<file path="src/rtl/dmem_seq_ctrl.sv">
// Burst sequencer for a DMem tile: accepts one read/write burst command and walks
// base + n*stride one word per beat, driving DMem address, enable and port-routing lines.
module dmem_seq_ctrl #(
    parameter int unsigned AddrDMEM = 8,
    parameter int unsigned LenWidth = 9
) (
    input  logic                clk,
    input  logic                rst,
    input  logic                cmd_valid,
    output logic                cmd_ready,
    input  logic                cmd_wr,
    input  logic                cmd_hor,
    input  logic [AddrDMEM-1:0] cmd_base,
    input  logic [LenWidth-1:0] cmd_len,
    input  logic [AddrDMEM-1:0] cmd_stride,
    input  logic                stall,
    output logic [AddrDMEM-1:0] r_addr,
    output logic [AddrDMEM-1:0] w_addr,
    output logic                we_ram,
    output logic [1:0]          sel_ram_i,
    output logic [1:0]          sel_ram_o,
    output logic                beat,
    output logic                busy,
    output logic                done
);

    typedef enum logic [1:0] {
        S_IDLE,
        S_XFER,
        S_DONE
    } state_t;

    state_t              r_state;
    state_t              w_next;
    logic [AddrDMEM-1:0] r_cur_addr;
    logic [AddrDMEM-1:0] r_stride;
    logic [LenWidth-1:0] r_remain;
    logic                r_wr;
    logic                r_hor;
    logic                w_accept;
    logic                w_step;

    assign w_accept = (r_state == S_IDLE) && cmd_valid;
    assign w_step   = (r_state == S_XFER) && !stall;

    always_ff @(posedge clk or negedge rst) begin
        if (!rst) begin
            r_state <= S_IDLE;
        end else begin
            r_state <= w_next;
        end
    end

    always_comb begin
        w_next = r_state;
        case (r_state)
            S_IDLE: begin
                if (cmd_valid) begin
                    w_next = (cmd_len == '0) ? S_DONE : S_XFER;
                end
            end
            S_XFER: begin
                if (w_step && (r_remain == LenWidth'(1))) begin
                    w_next = S_DONE;
                end
            end
            S_DONE:  w_next = S_IDLE;
            default: w_next = S_IDLE;
        endcase
    end

    always_ff @(posedge clk or negedge rst) begin
        if (!rst) begin
            r_cur_addr <= '0;
            r_stride   <= '0;
            r_remain   <= '0;
            r_wr       <= 1'b0;
            r_hor      <= 1'b0;
        end else if (w_accept) begin
            r_cur_addr <= cmd_base;
            r_stride   <= cmd_stride;
            r_remain   <= cmd_len;
            r_wr       <= cmd_wr;
            r_hor      <= cmd_hor;
        end else if (w_step) begin
            // address wraps naturally at the DMem width
            r_cur_addr <= r_cur_addr + r_stride;
            r_remain   <= r_remain - LenWidth'(1);
        end
    end

    // outputs decode from state so an async reset drops we_ram at once
    always_comb begin
        cmd_ready = 1'b0;
        r_addr    = '0;
        w_addr    = '0;
        we_ram    = 1'b0;
        sel_ram_i = 2'b00;
        sel_ram_o = 2'b00;
        beat      = 1'b0;
        busy      = 1'b0;
        done      = 1'b0;
        case (r_state)
            S_IDLE: cmd_ready = 1'b1;
            S_XFER: begin
                busy = 1'b1;
                beat = !stall;
                if (r_wr) begin
                    w_addr    = r_cur_addr;
                    we_ram    = !stall;
                    sel_ram_i = {1'b1, r_hor};
                end else begin
                    r_addr    = r_cur_addr;
                    sel_ram_o = {1'b1, r_hor};
                end
            end
            S_DONE:  done = 1'b1;
            default: cmd_ready = 1'b0;
        endcase
    end

endmodule

</file>
<file path="config.mk">
export PLATFORM = ihp-sg13g2
export DESIGN_NAME = dmem_seq_ctrl
export DESIGN_NICKNAME = d
export VERILOG_FILES = /design/src/rtl/dmem_seq_ctrl.sv
export SDC_FILE = /design/constraint.sdc
export NUM_CORES = 1
export LEC_CHECK = 0
export BUFFER_PORTS_ARGS = -buffer_cell sg13g2_buf_2
export CAP_MARGIN = 0
export CORE_UTILIZATION = 55
export CTS_BUF_LIST = sg13g2_buf_2
export DETAILED_ROUTE_END_ITERATION = 10
export PLACE_DENSITY = 0.84
export SLEW_MARGIN = 30
export SYNTH_ARGS = -nofsm -noshare
export SYNTH_HDL_FRONTEND = slang
export SYNTH_SLANG_ARGS = --single-unit
</file>
<file path="constraint.sdc">
create_clock -name clk -period 1.9 [get_ports clk]
set_clock_uncertainty 0.15 [all_clocks]
set_input_delay 0.095 -clock clk [delete_from_list [all_inputs] [get_ports clk]]
set_output_delay 0.095 -clock clk [all_outputs]
set_load 0.02 [all_outputs]
</file>
Word level (Yosys, flattened, before mapping)
Index checks and enable logic that the tools add are counted.
{"block": "totals", "rom_bits": 0, "memories": 0, "reg_bits": 29, "ram_bits": 0, "latchBits": 0, "word_cells": 43, "inputBits": 31}
{"block": "classes", "eq_ne": 5, "reduce_logical": 8, "n_bitwise": 0, "n_shift": 0, "order_cmp": 0, "n_addsub": 2, "n_div": 0, "multipliers": 0, "mux": 22}
{"operator": "$mux W8", "count": 6}
{"operator": "$mux W9", "count": 2}
{"operator": "$mux W2", "count": 7}
{"operator": "$eq A9 B1 Y1 const B", "count": 1}
{"operator": "$logic_not A9 Y1", "count": 1}
{"operator": "$sub A9 B1 Y9 const B", "count": 1}
{"operator": "$add A8 B8 Y8", "count": 1}
{"operator": "$mux W1", "count": 6}
{"operator": "$pmux W2 S2", "count": 1}
{"operator": "$logic_and A1 B1 Y1", "count": 3}
{"operator": "$eq A2 B1 Y1 const B", "count": 1}
{"operator": "$eq A2 B2 Y1 const B", "count": 1}
{"operator": "$logic_not A2 Y1", "count": 1}
{"operator": "$ne A2 B1 Y1 const B", "count": 1}
{"operator": "$ne A2 B2 Y1 const B", "count": 1}
{"operator": "$reduce_and A2 Y1", "count": 1}
{"operator": "$reduce_bool A2 Y1", "count": 1}
{"operator": "$logic_not A1 Y1", "count": 1}

Logic depth before layout (Yosys ltp)
Gate-level depths: netlist of the first run.
{"block": "depth", "depth_word": 5, "depth_mapped": 8}

Worst setup path before layout of the first run
No wires, ideal clock.
{"block": "synth_timing", "kind": "reg2reg", "from": "register r_state[0]", "to": "register r_cur_addr[1]", "synth_period_minus_slack_ps": 1261, "setup_time_ps": 123, "t_arrival_ps": 987, "setup_slack_ps": 639, "required_ps": 1627, "stages_incl_launch_ff": 7, "cell_sequence": "dfrbpq_1 > nor2_1 > and2_1 > buf_1 > buf_2 > buf_2 > o21ai_1"}
{"block": "synth_between", "elab_chain_len": 3, "elab_cells_between_ends": 6, "cone_classes": "eq/ne: 1; mux: 1; reduce/logical: 4"}
{"element": "start: declaration", "line": "33", "rtl": "state_t r_state;"}
{"element": "start signal: assignment", "line": "50", "rtl": "r_state <= w_next;"}
{"element": "$eq A2 B1 Y1 or $logic_not A2 Y1 (tied branches)", "line": "44, 43"}
{"element": "$logic_and A1 B1 Y1, on equally long branches", "line": "44, 43"}
{"element": "$reduce_bool A2 Y1 (no line) or $mux W8 (tied branches)"}
{"element": "end signal: assignment", "line": "80", "rtl": "r_cur_addr <= cmd_base;"}
{"element": "end signal: assignment", "line": "87", "rtl": "r_cur_addr <= r_cur_addr + r_stride;"}
{"element": "end: declaration", "line": "35", "rtl": "logic [AddrDMEM-1:0] r_cur_addr;"}
Several ways; a longest one is shown, not always the timed one.
A chain may end at the register's enable or synchronous reset.

Final worst setup path of the first run
{"block": "layout_timing", "from": "register r_state[1]", "to": "register r_cur_addr[0]"}
Same word-level chain as after synthesis.

==> reports/results.txt, run 1 <==
The number of buffers added on ports is 55, and the delay of the slowest cell on the worst path is 380 ps. After detailed routing, the average wire length per cell comes to 25.6 um. The tools report the number of clock sinks as 29.

The number of max-slew violations in the final report was 0; the die height was 113 um. Summed over all cells, the static leakage comes to 0.120 uW. Combinational logic burns 45.6% of the power. In the routed design, unresolved DRC markers number 0.

The clock passes through at most 2 buffers. The mean number of vias per cell is 6.14, and the cell-internal power is 2040 uW. Initial antenna violation count: 0. The chip width is 113 um. After routing the design area is 4460 um2.

The hold-critical path depth was 1; the number of nets at the end of the flow was 350. The tools report the max-fanout violation count as 0. The power density normalized to cell area was 714 nW/um2; the post-cts gate resize count was 0. Fill cells in the final layout number 263. For the post-CTS setup repair buffer count, the log shows 0. The slowest stage of the critical path is the dlygate4sd3_1 cell. The worst relative slew slack was 84.6%; the total overflow reported by the global router was 0. The synthesized area per cell works out to 15.3 um2. For this floorplan the total number of well-tap instances is 0. The tool flagged a number of max-cap violations equal to 0. Of the synthesized area, sequential elements account for 42.9%.

The number of design-rule violations left by the first detailed-router iteration was 171. The logs give 0.488 for the final weighted congestion in routability-driven placement and 3 for the total number of H-tree levels. Detailed placement finished with a half-perimeter wire length of 5620 um.

Walking the worst path, the cells encountered are nand2b_2 > inv_4 > nand2b_2 > inv_1 > buf_1 > a221oi_1 > nor2_1 > dlygate4sd3_1. Counting every net in the synthesized netlist gives 248. The starting density of the core came out at 56.6%. The cell family with the largest share of critical-path delay was buffers and inverters.

The overall die area came out at 12700 um2. STA classifies the critical path startpoint as a flip-flop. The tools report the clock group share of total power as 7.8%. In this run the worst hold path is classified as flip-flop to flip-flop. The total setup violations reported at the end of the flow is 0. The run gives 1845 as the via count of the first global-routing pass. Library cell with the largest summed area after synthesis: dfrbpq_1. The floorplan has 20 rows. The primary flip-flop cell chosen by synthesis mapping was dfrbpq_1. STA classifies the critical path endpoint as a flip-flop.

The flow ran to the end, and the final reports show no timing, DRC or antenna violations. Entering global routing, the biggest net connects 9 pins. The root buffer cell chosen for the clock tree is buf_2. The area share of the leading cell type in the synthesized netlist was 42.9%; the total I/O pin count was 56. In this run the remaining antenna-violating nets after routing total 0.

At the later pin of the worst-skew pair, clock insertion delay measures 240 ps. The total number of cells along the worst setup path was 8; the worst reg-to-reg setup slack was 200 ps. The worst path needs 1700 ps of the cycle, external delays included.

The amount of wire on Metal3 after detailed routing is 3190 um, and the Metal4 routed wirelength is 679 um. Sorting the synthesized cells by area gives the leading types as dfrbpq_1 (43%), xnor2_1 (6.1%), nand2_1 (5.9%). The highest metal layer carrying signal wires in the routed design is Metal4. The critical path contains buffers and inverters numbering 4 combined. The worst register-to-register path has a depth of 8. For the pin with the worst max-slew slack, the measured transition is 387 ps.

The logs give 12500 um for the first-pass GRT wire length and 1964 for the via count. The synthesized netlist occupies a cell area of 3310 um2. The startpoint identified for the worst register-to-register timing path is r_state[1]. Counting distinct cell types in the post-synthesis netlist gives 30. The worst hold path terminates at r_hor. Proportion of layout cells with a drive suffix above 1: 23.1%.

The total negative slack for setup checks is 0 ps, and the switching share of total power is 36.0%. Setup repair after global routing left no endpoint under its margin. In this run the power spent charging and discharging nets is 1150 uW. The total cell area at the placement stage was 3820 um2.

VDD sags by at most 3.95 mV. Wires add up to 8210 um. By startpoint and endpoint, the worst setup path is classified as flip-flop to flip-flop.

The number of iterations in the first detailed-routing pass is 7, and the post-synthesis register bit count is 29. Data required time of the critical path: 1870 ps. The cell seen most often among critical-path stages is nand2b_2. Compared with the post-synthesis result, the final layout area differs by 34.7%. Start point of the worst hold path: r_hor. The final critical path takes up 89.6% of the cycle. TritonCTS built the clock tree. At the worst endpoint, the arrival time is 1670 ps.

Clock-pin slew was measured on the worst setup and hold paths at 50 ps. The endpoint identified for the worst register-to-register timing path is r_cur_addr[0]. Buffers inserted during clock tree synthesis total 9. Along the worst path, the maximum fanout reaches 8. The run gives 1 as the warning count from the yosys run. In the synthesized netlist, the number of instances is 217. Core area: 5840 um2.

In the final routing, the length of wire on Metal2 measures 4340 um. The logs give 0 for the number of hold violations in the final report and 46.6% for the sequential share of power. Highest clock rate: 0.588 GHz.

The repair_antennas step left the layout with diodes totalling 0. The all-layer global routing usage is 9.21%.
[final cells by class]
type                    count  area (um2)  area share (%)
multi-input cells         170        1760            39.4
flip-flops and latches     29        1420            31.9
repair buffers            101        1130            25.4
clock buffers               9        81.6            1.83
inverters                   8        49.0            1.10
clock inverters             3        16.3           0.366
[synthesized netlist by cell type, types with 4 or more instances]
| library cell | count |
|---|---|
| nand2_1 | 27 |
| dfrbpq_1 | 29 |
| buf_2 | 5 |
| buf_1 | 5 |
| o21ai_1 | 20 |
| xor2_1 | 5 |
| inv_1 | 7 |
| a21oi_1 | 11 |
| nor2_1 | 16 |
| nor3_1 | 8 |
| mux2_1 | 7 |
| and2_1 | 20 |
| nand3b_1 | 5 |
| xnor2_1 | 14 |
| nand3_1 | 5 |
| a22oi_1 | 4 |
| a21o_1 | 4 |
[per-layer routing]
layer	global-route usage, %	vias to the layer above
Metal5	0	-
Metal1	-	964
Metal4	0.344	0
Metal3	12.0	103
Metal2	26.3	897
[flip-flops by register name (all words and copies together), names as in the netlist]
name and flops:
r_remain 9, r_cur_addr 8, r_stride 8, r_state 2, r_hor 1, r_wr 1
[cell usage in the layout (no fill, tap or decap), drive strengths merged]
cell type,netlist,final
nor2b,3,3
nor3,10,10
or3,2,2
nand2b,3,3
nor2,16,16
and3,2,2
nand3b,5,5
or2,1,1
a21oi,11,11
a21o,4,4
nor4,4,4
nand4,3,3
a221oi,2,2
dlygate4sd3,0,33
o21ai,20,20
dfrbpq,29,29
buf,10,77
mux2,7,7
and2,20,20
nand3,5,5
nand2,29,29
xnor2,14,14
a22oi,4,4
inv,8,11
xor2,5,5
[metrics by stage]
stage	hold slack (ps)	setup slack, ps	power [uW]	cells	utilization (%)
final	192	198	3180	320	76.3
after global routing	209	84.8	3380	320	76.3
after detailed placement	111	456	2820	275	65.4
after floorplan	40.6	639	2400	217	-
after global placement	106	497	2780	275	65.4
after CTS	11.6	292	3140	319	76.0
[power by group through the flow]
stage | Sequential (uW) | Combinational [uW] | Clock [uW]
after CTS | 1470 | 1420 | 250
after detailed placement | 1480 | 1330 | 0
after floorplan | 1400 | 998 | 0
final | 1480 | 1450 | 249
after global placement | 1470 | 1310 | 0
after global routing | 1520 | 1580 | 285
[cells by family (layout without fill, tap and decap cells)]
family                    Yosys count  in the layout  share of synthesized area, %
DFF                                29             29                          42.9
and+or+nand+nor                   103            103                          28.7
xor gates and xnor gates           19             19                          8.33
buffers and inverters              18            121                          3.95
muxes                               7              7                          3.84
AOI/OAI and AO/OA                  41             41                          12.2
[timing repair]
| item | in CTS | in global routing |
|---|---|---|
| endpoints found under the setup margin | 0 | 0 |
| endpoints found under the hold margin | 34 | 1 |
| hold buffers | 32 | 1 |
[worst max-delay path by stage]
stage / startpoint / slack [ps] / endpoint
2_1_floorplan: r_state[0] / 640 / r_cur_addr[1]
3_3_place_gp: r_state[0] / 500 / r_cur_addr[1]
3_5_place_dp: r_state[1] / 460 / r_cur_addr[7]
4_1_cts: r_state[1] / 290 / r_cur_addr[0]
5_1_grt: r_state[1] / 80 / r_cur_addr[0]
6_report: r_state[1] / 200 / r_cur_addr[0]
Note: power is estimated with default switching activity, not from simulation.
==> run 2, diff against run 1 <==
CTS_CLUSTER_SIZE = 5   (was default)
GPL_TIMING_DRIVEN = 0   (was default)
PLACE_DENSITY = 0.92   (was 0.84)
==> run 2 against run 1 <==
Net effect: design area is 0.57% higher; final cell count is 1.9% higher; non-clock buffer count is 6 higher; largest power group is now combinational cells.
==> reports/results.txt, run 2 (synthesis gave the netlist of run 1 again) <==
The run finished with clean final reports. For the pin with the worst max-slew slack, the measured transition is 358 ps. From synthesis to final layout, the design area changed by 35.5%. Derived from the worst setup path, the maximum achievable clock frequency is 0.581 GHz.

The commonest non-fill, non-tap cell in the layout was buf_2. Cell with the largest stage delay on the worst path: dfrbpq_1. Setup violations remaining at the end of the flow were counted as 0. The number of hold violations in the final report is 0.

The all-layer global routing usage was 10.4%. The mean number of vias per cell was 6.25; the post-CTS setup repair buffer count was 0. The run gives 5840 um2 as the core area.

For this design, the sink count on the clock tree is 29. Entering global routing, the biggest net connects 9 pins. The signal on the critical path passes through nand2b_2 > inv_4 > nand2b_2 > inv_1 > buf_2 > buf_1 > and2_1 > buf_2. Final-layout fill cell count: 227.

The finished layout holds 326 standard cells, fillers aside. The floorplan step defined a die boundary enclosing 12700 um2. In this run the worst path has a maximum fanout of 8. For this run, the post-layout net count is 356. In this run the tool buffered the top-level ports with 55 buffer cells.

In this run the power density over the cells is 719 nW/um2. After detailed routing, the total wire length is 9020 um. The cell chosen for the clock root is buf_2. Chip width: 113 um. The first global-routing pass estimated 13900 um of wire. The largest registers in the layout are r_remain: 9 flops, r_cur_addr: 8 flops, r_stride: 8 flops.

56 I/O pins were placed. Max-fanout violation count: 0. TritonCTS built the clock tree.

The total leakage power was 0.125 uW. The half-perimeter wire length after detailed placement is 6060 um. The final critical path takes up 90.6% of the cycle. The tools report the number of DRC violations after detailed routing as 0.

In this run, the number of DRC markers left after iteration 0 of detailed routing was 163. The number of tap cells added at floorplan was 0; the shortest clock period the worst path allows after layout was 1720 ps. For the via count, the log shows 2036. The critical path is of the flip-flop to primary output type. The sequential cell area in the final layout came out at 1420 um2.

The number of violations of the max-capacitance limit is 0. The tools report the endpoint of the most critical register-to-register path as r_remain[5]. The run gives 0 as the number of max-slew violations in the final report. Post-CTS repair changed the size of 0 cells. The floorplan has 20 rows. Measured along the y axis, the die boundary spans 113 um. The initial antenna violation count is 0, and the routed length on Metal2 is 4610 um. Summed over all failing endpoints, the final setup total negative slack is 0 ps. The total area of multi-input combinational cells is 1760 um2, and the delay of the slowest cell on the worst path is 200 ps. Data on the critical path is required at its endpoint by 1650 ps. Summed over all nets, wire length on Metal4 after detailed routing comes to 951 um. Dividing the detail-routed wire length by the instance count gives 27.7 um. Once detail routing completed, the nets flagged for antenna violations numbered 0.

Data arrives at the worst endpoint at 1480 ps. 0 antenna diodes ended up in the layout. The tools report the via count of the first global-routing pass as 2085. The run gives 0 as the total overflow reported by the global router.

The post-route netlist has 24.2% of its cells at a drive strength greater than 1. The number of cells traversed by the worst register-to-register path is 8. The setup check on the worst reg-to-reg path leaves a slack of 200 ps. The run gives 3230 uW as the overall power of the completed layout.

STA classifies the critical path endpoint as a primary output. In this run, post-CTS hold repair placed 30 buffers. The pre-antenna-repair detailed-routing pass consisted of 4 iterations. The H-tree generated during clock tree synthesis spans 3 levels. The worst setup path is launched from a flip-flop. The worst relative slew slack was 85.7%.

The reg-to-reg critical path startpoint was r_state[0]. The total CTS buffers is 9. The register with the most flip-flops in the layout has 9 of them.

The cell family with the largest share of critical-path delay was buffers and inverters. Setup repair after global routing left no endpoint under its margin. Register with the highest flop count: r_remain.

The routed design uses 3430 um of Metal3 wire. The buffer and inverter count on the worst path came out at 5. In the layout the commonest cells are buf_2 (69), dlygate4sd3_1 (30), dfrbpq_1 (29). The logs give 56.6% for the starting density of the core and 35.7 ps for the final hold slack. For the worst-skew pair, the clock arrives at the later sink with an insertion delay of 250 ps. IR analysis of the VDD net gives a maximum drop of 4.51 mV. At the end of routability-driven placement, the weighted congestion stood at 0.478. The clock input transition at the sequential cells of the worst setup and hold paths is 40 ps. The worst hold path belongs to the class input port to asynchronous set/reset pin.

In this run the deepest clock path goes through 2 buffers. Once placement completed, the tool counted placed cells totaling 284.
-- run 2: worst max path at each step --
stage          slack [ps]          start       endpoint  cells past startpoint
6_report              180     r_state[1]         we_ram                      8
5_1_grt                40     r_state[1]         we_ram                      8
4_1_cts               220     r_state[0]    r_remain[5]                      8
3_5_place_dp          260     r_state[0]    r_remain[5]                      8
3_3_place_gp          510  r_cur_addr[1]  r_cur_addr[7]                      7
2_1_floorplan         640     r_state[0]  r_cur_addr[1]                      6
-- run 2: cell type report --
class,count,share of cell area (%)
Sequential cell,29,31.7
Buffer,10,1.82
Timing Repair Buffer,97,24.0
Multi-Input combinational cell,170,39.2
Inverter,8,1.09
Clock buffer,9,1.82
Clock inverter,3,0.364
-- run 2: where the power goes --
part / internal, uW / switching [uW]
combinational: 696 / 818
sequential: 1240 / 225
clock: 97.3 / 150
-- run 2: layer usage --
layer / GRT usage [%] / up-vias / share of wire (%)
Metal5: 0 / - / 0.28
Metal4: 2.48 / 3 / 11
Metal3: 14.0 / 130 / 38
Metal2: 26.9 / 925 / 51
Metal1: - / 978 / -
-- run 2: through the flow --
stage	util (%)	setup slack, ps	area (um2)
5_1_grt	76.7	45.0	4480
2_1_floorplan	-	639	3310
3_5_place_dp	66.7	261	3900
4_1_cts	76.7	223	4480
6_report	76.7	179	4480
3_3_place_gp	65.2	507	3810
==> run 3, diff against run 2 <==
CTS_BUF_LIST = sg13g2_buf_16   (was sg13g2_buf_2)
==> run 3 against run 2 <==
Net effect: sequential share of layout area fell by 1.8 points; critical path type unchanged; combinational power barely moved; register-to-register slack improved by 40 ps; final cell count shrank 1.2%; critical endpoint unchanged; largest power group unchanged; sequential power about the same; clock power rose to 3.8 times the previous value; flip-flop and latch count did not move.
==> reports/results.txt, run 3 (synthesis gave the netlist of run 1 again) <==
The number of nets still failing antenna checks after routing is 0, and the delay of the slowest cell on the worst path is 210 ps. The sort of element at the start of the critical path was a flip-flop. The switching share of total power is 33.6%, and the data arrival time of the worst path is 1420 ps. The total CTS buffers was 9. No sink is reached through more buffers than the 2 on the longest clock path. For this design the total switching power over the nets is 1320 uW. TritonCTS built the clock tree. Relative to the synthesized area, the layout overhead comes to 43.4%.

The tools report the number of iterations in the first detailed-routing pass as 4. The logs give 20 for the cell row count and 0 for the number of DRC violations after detailed routing. After detailed routing, the total wire length is 9810 um.

After detailed routing, the average wire length per cell comes to 30.5 um. 56 I/O pins were placed. Walking the worst path, the cells encountered are nand2b_2 > inv_4 > nand2b_2 > inv_1 > buf_2 > buf_1 > and2_1 > buf_2.

The fraction of power consumed by combinational cells is 38.5%, and the number of clock sinks is 29. Grouping stages by cell kind, the critical path spends the most delay in buffers and inverters. The top cell types in the final layout, fill and taps aside, are buf_2 (61), dfrbpq_1 (29), nand2_1 (27). The die covers 12700 um2. The worst relative slew slack was 86.1%. The clock period could shrink to 1670 ps. The number of flip-flops under the largest register name came out at 9. The data required time of the critical path is 1650 ps. CTS placed an instance of buf_16 at the clock tree root. For the via count of the first global-routing pass, the log shows 2053.

Across all hold checks on the routed design, the worst slack comes to 17.1 ps. Initial antenna violation count: 0. The tools report the final weighted congestion in routability-driven placement as 0.478. The worst hold path class is input port to flip-flop. OpenSTA, run right after detailed placement, puts the worst setup slack at 261 ps. The register with the highest flop count is r_remain.

Setup slack closes at 232 ps. The number of nets at the end of the flow was 352; the worst reg-to-reg setup slack was 240 ps. The later-pin clock latency in the skew report was 160 ps. Sequential cells burn 37.9% of the power.

After global routing the overflow that remains totals 0. The number of antenna diodes in the final layout is 0. For the total leakage power, the log shows 0.120 uW. The clock group share of total power was 23.6%; the number of max-slew violations in the final report was 0.

For the largest net degree at the start of global routing, the log shows 9. The largest registers in the layout are r_remain: 9 flops, r_cur_addr: 8 flops, r_stride: 8 flops. Commonest non-fill, non-tap cell in the layout: buf_2. Of the cells placed in the final design, the portion with a size suffix greater than 1 is 24.8%. Once the floorplan was initialized, standard cells occupied 56.6% of the core.

Setup total negative slack on the finished layout was measured at 0 ps. The start-to-end type of the worst setup path is flip-flop to primary output. The number of buffers added on ports was 55. Setup repair after global routing left no endpoint under its margin.

The via count came out at 2172. The number of hold violations in the final report is 0. The worst-case IR drop observed on VDD is 5.47 mV. Using the TritonRoute via totals, the vias-per-cell ratio works out to 6.75.

The measured slew at the worst slew-check pin was 348 ps. In this run the vertical extent of the chip is 113 um. The flow ran to the end, and the final reports show no timing, DRC or antenna violations. The critical path contains buffers and inverters numbering 5 combined. For this run, the total global-route usage over all layers was measured as 11.0%. The internal power of the cells totals 2620 uW. Clock-pin slew was measured on the worst setup and hold paths at 20 ps. The final cycle utilization of the critical path is 87.8%, and the chip width is 113 um. The H-tree generated during clock tree synthesis spans 3 levels. Setup violations remaining at the end of the flow were counted as 0. The highest clock rate was 0.600 GHz; the number of tap cells added at floorplan was 0.

Max-fanout violation count: 0. Dividing total power by cell area gives a power density of 829 nW/um2. The tool flagged a number of max-cap violations equal to 0. The wire-length estimate of the detail-placed layout is 6060 um. The region available for standard cell placement spans 5840 um2. In this run, the number of DRC markers left after iteration 0 of detailed routing was 252. The critical-path maximum fanout is 8. For the first-pass GRT wire length, the log shows 14700 um.

On the critical path, the stage with the largest delay is an instance of buf_1. The tools report the category of the worst setup path capture point as a primary output.
## run 3: changes by cell type in the layout (fill, tap and decap cells not counted), sizes merged
cell / before / now
dlygate4sd3: 30 / 26
## run 3: routing by layer
layer   routed length [um]  part of all wire (%)  track usage (%)
Metal2                4730                    48             29.7
Metal3                3630                    37             14.8
Metal5                  42                  0.43                0
Metal4                1400                    14             1.76
## run 3: power groups by stage
stage,Clock [uW],Sequential [uW],Combinational (uW)
global placement,0,1450,1320
CTS,933,1480,1460
floorplan,0,1400,998
detailed placement,0,1460,1400
global route,960,1520,1630
finish,930,1490,1520
## run 3: worst paths after layout
check,start,to,cells after the start
max,r_state[1],we_ram,8
min,cmd_valid,r_state[1],3
max reg2reg,r_state[0],r_remain[0],8
min reg2reg,r_state[1],r_state[1],1
max in group asynchronous,rst,r_remain[3],4
min in group asynchronous,rst,r_stride[3],2
## run 3: area by class of cell
cell class,count,area (um2)
plain buffers,10,81.6
clock buffers,9,408
clock inverters,3,16.3
fillers,201,1100
inverters,8,49.0
multi-input cells,170,1760
flip-flops and latches,29,1420
repair buffers,93,1010
## run 3: worst reg2reg max path, stage by stage (launching register included)
cell and delay (ps):
dfrbpq_1 210, nor2_1 190, and2_1 130, buf_1 100, buf_2 120, buf_1 200, buf_2 160, buf_2 170
o21ai_1 110
## run 3: through the flow
stage	std cells	instance area, um2	utilization, %	total power (uW)
finish	322	4750	81.2	3940
global route	322	4750	81.2	4110
CTS	322	4740	81.2	3870
detailed placement	284	3900	66.7	2860
global placement	272	3810	65.2	2760
floorplan	217	3310	-	2400
## run 3: repair_timing
| action | 4_1_cts | 5_1_grt |
|---|---|---|
| hold endpoints to repair | 26 | 0 |
| endpoints found under the setup margin | 0 | 1 |
| hold buffers | 26 | 0 |
| gates resized for setup | 0 | 1 |
| setup buffers | 0 | 0 |
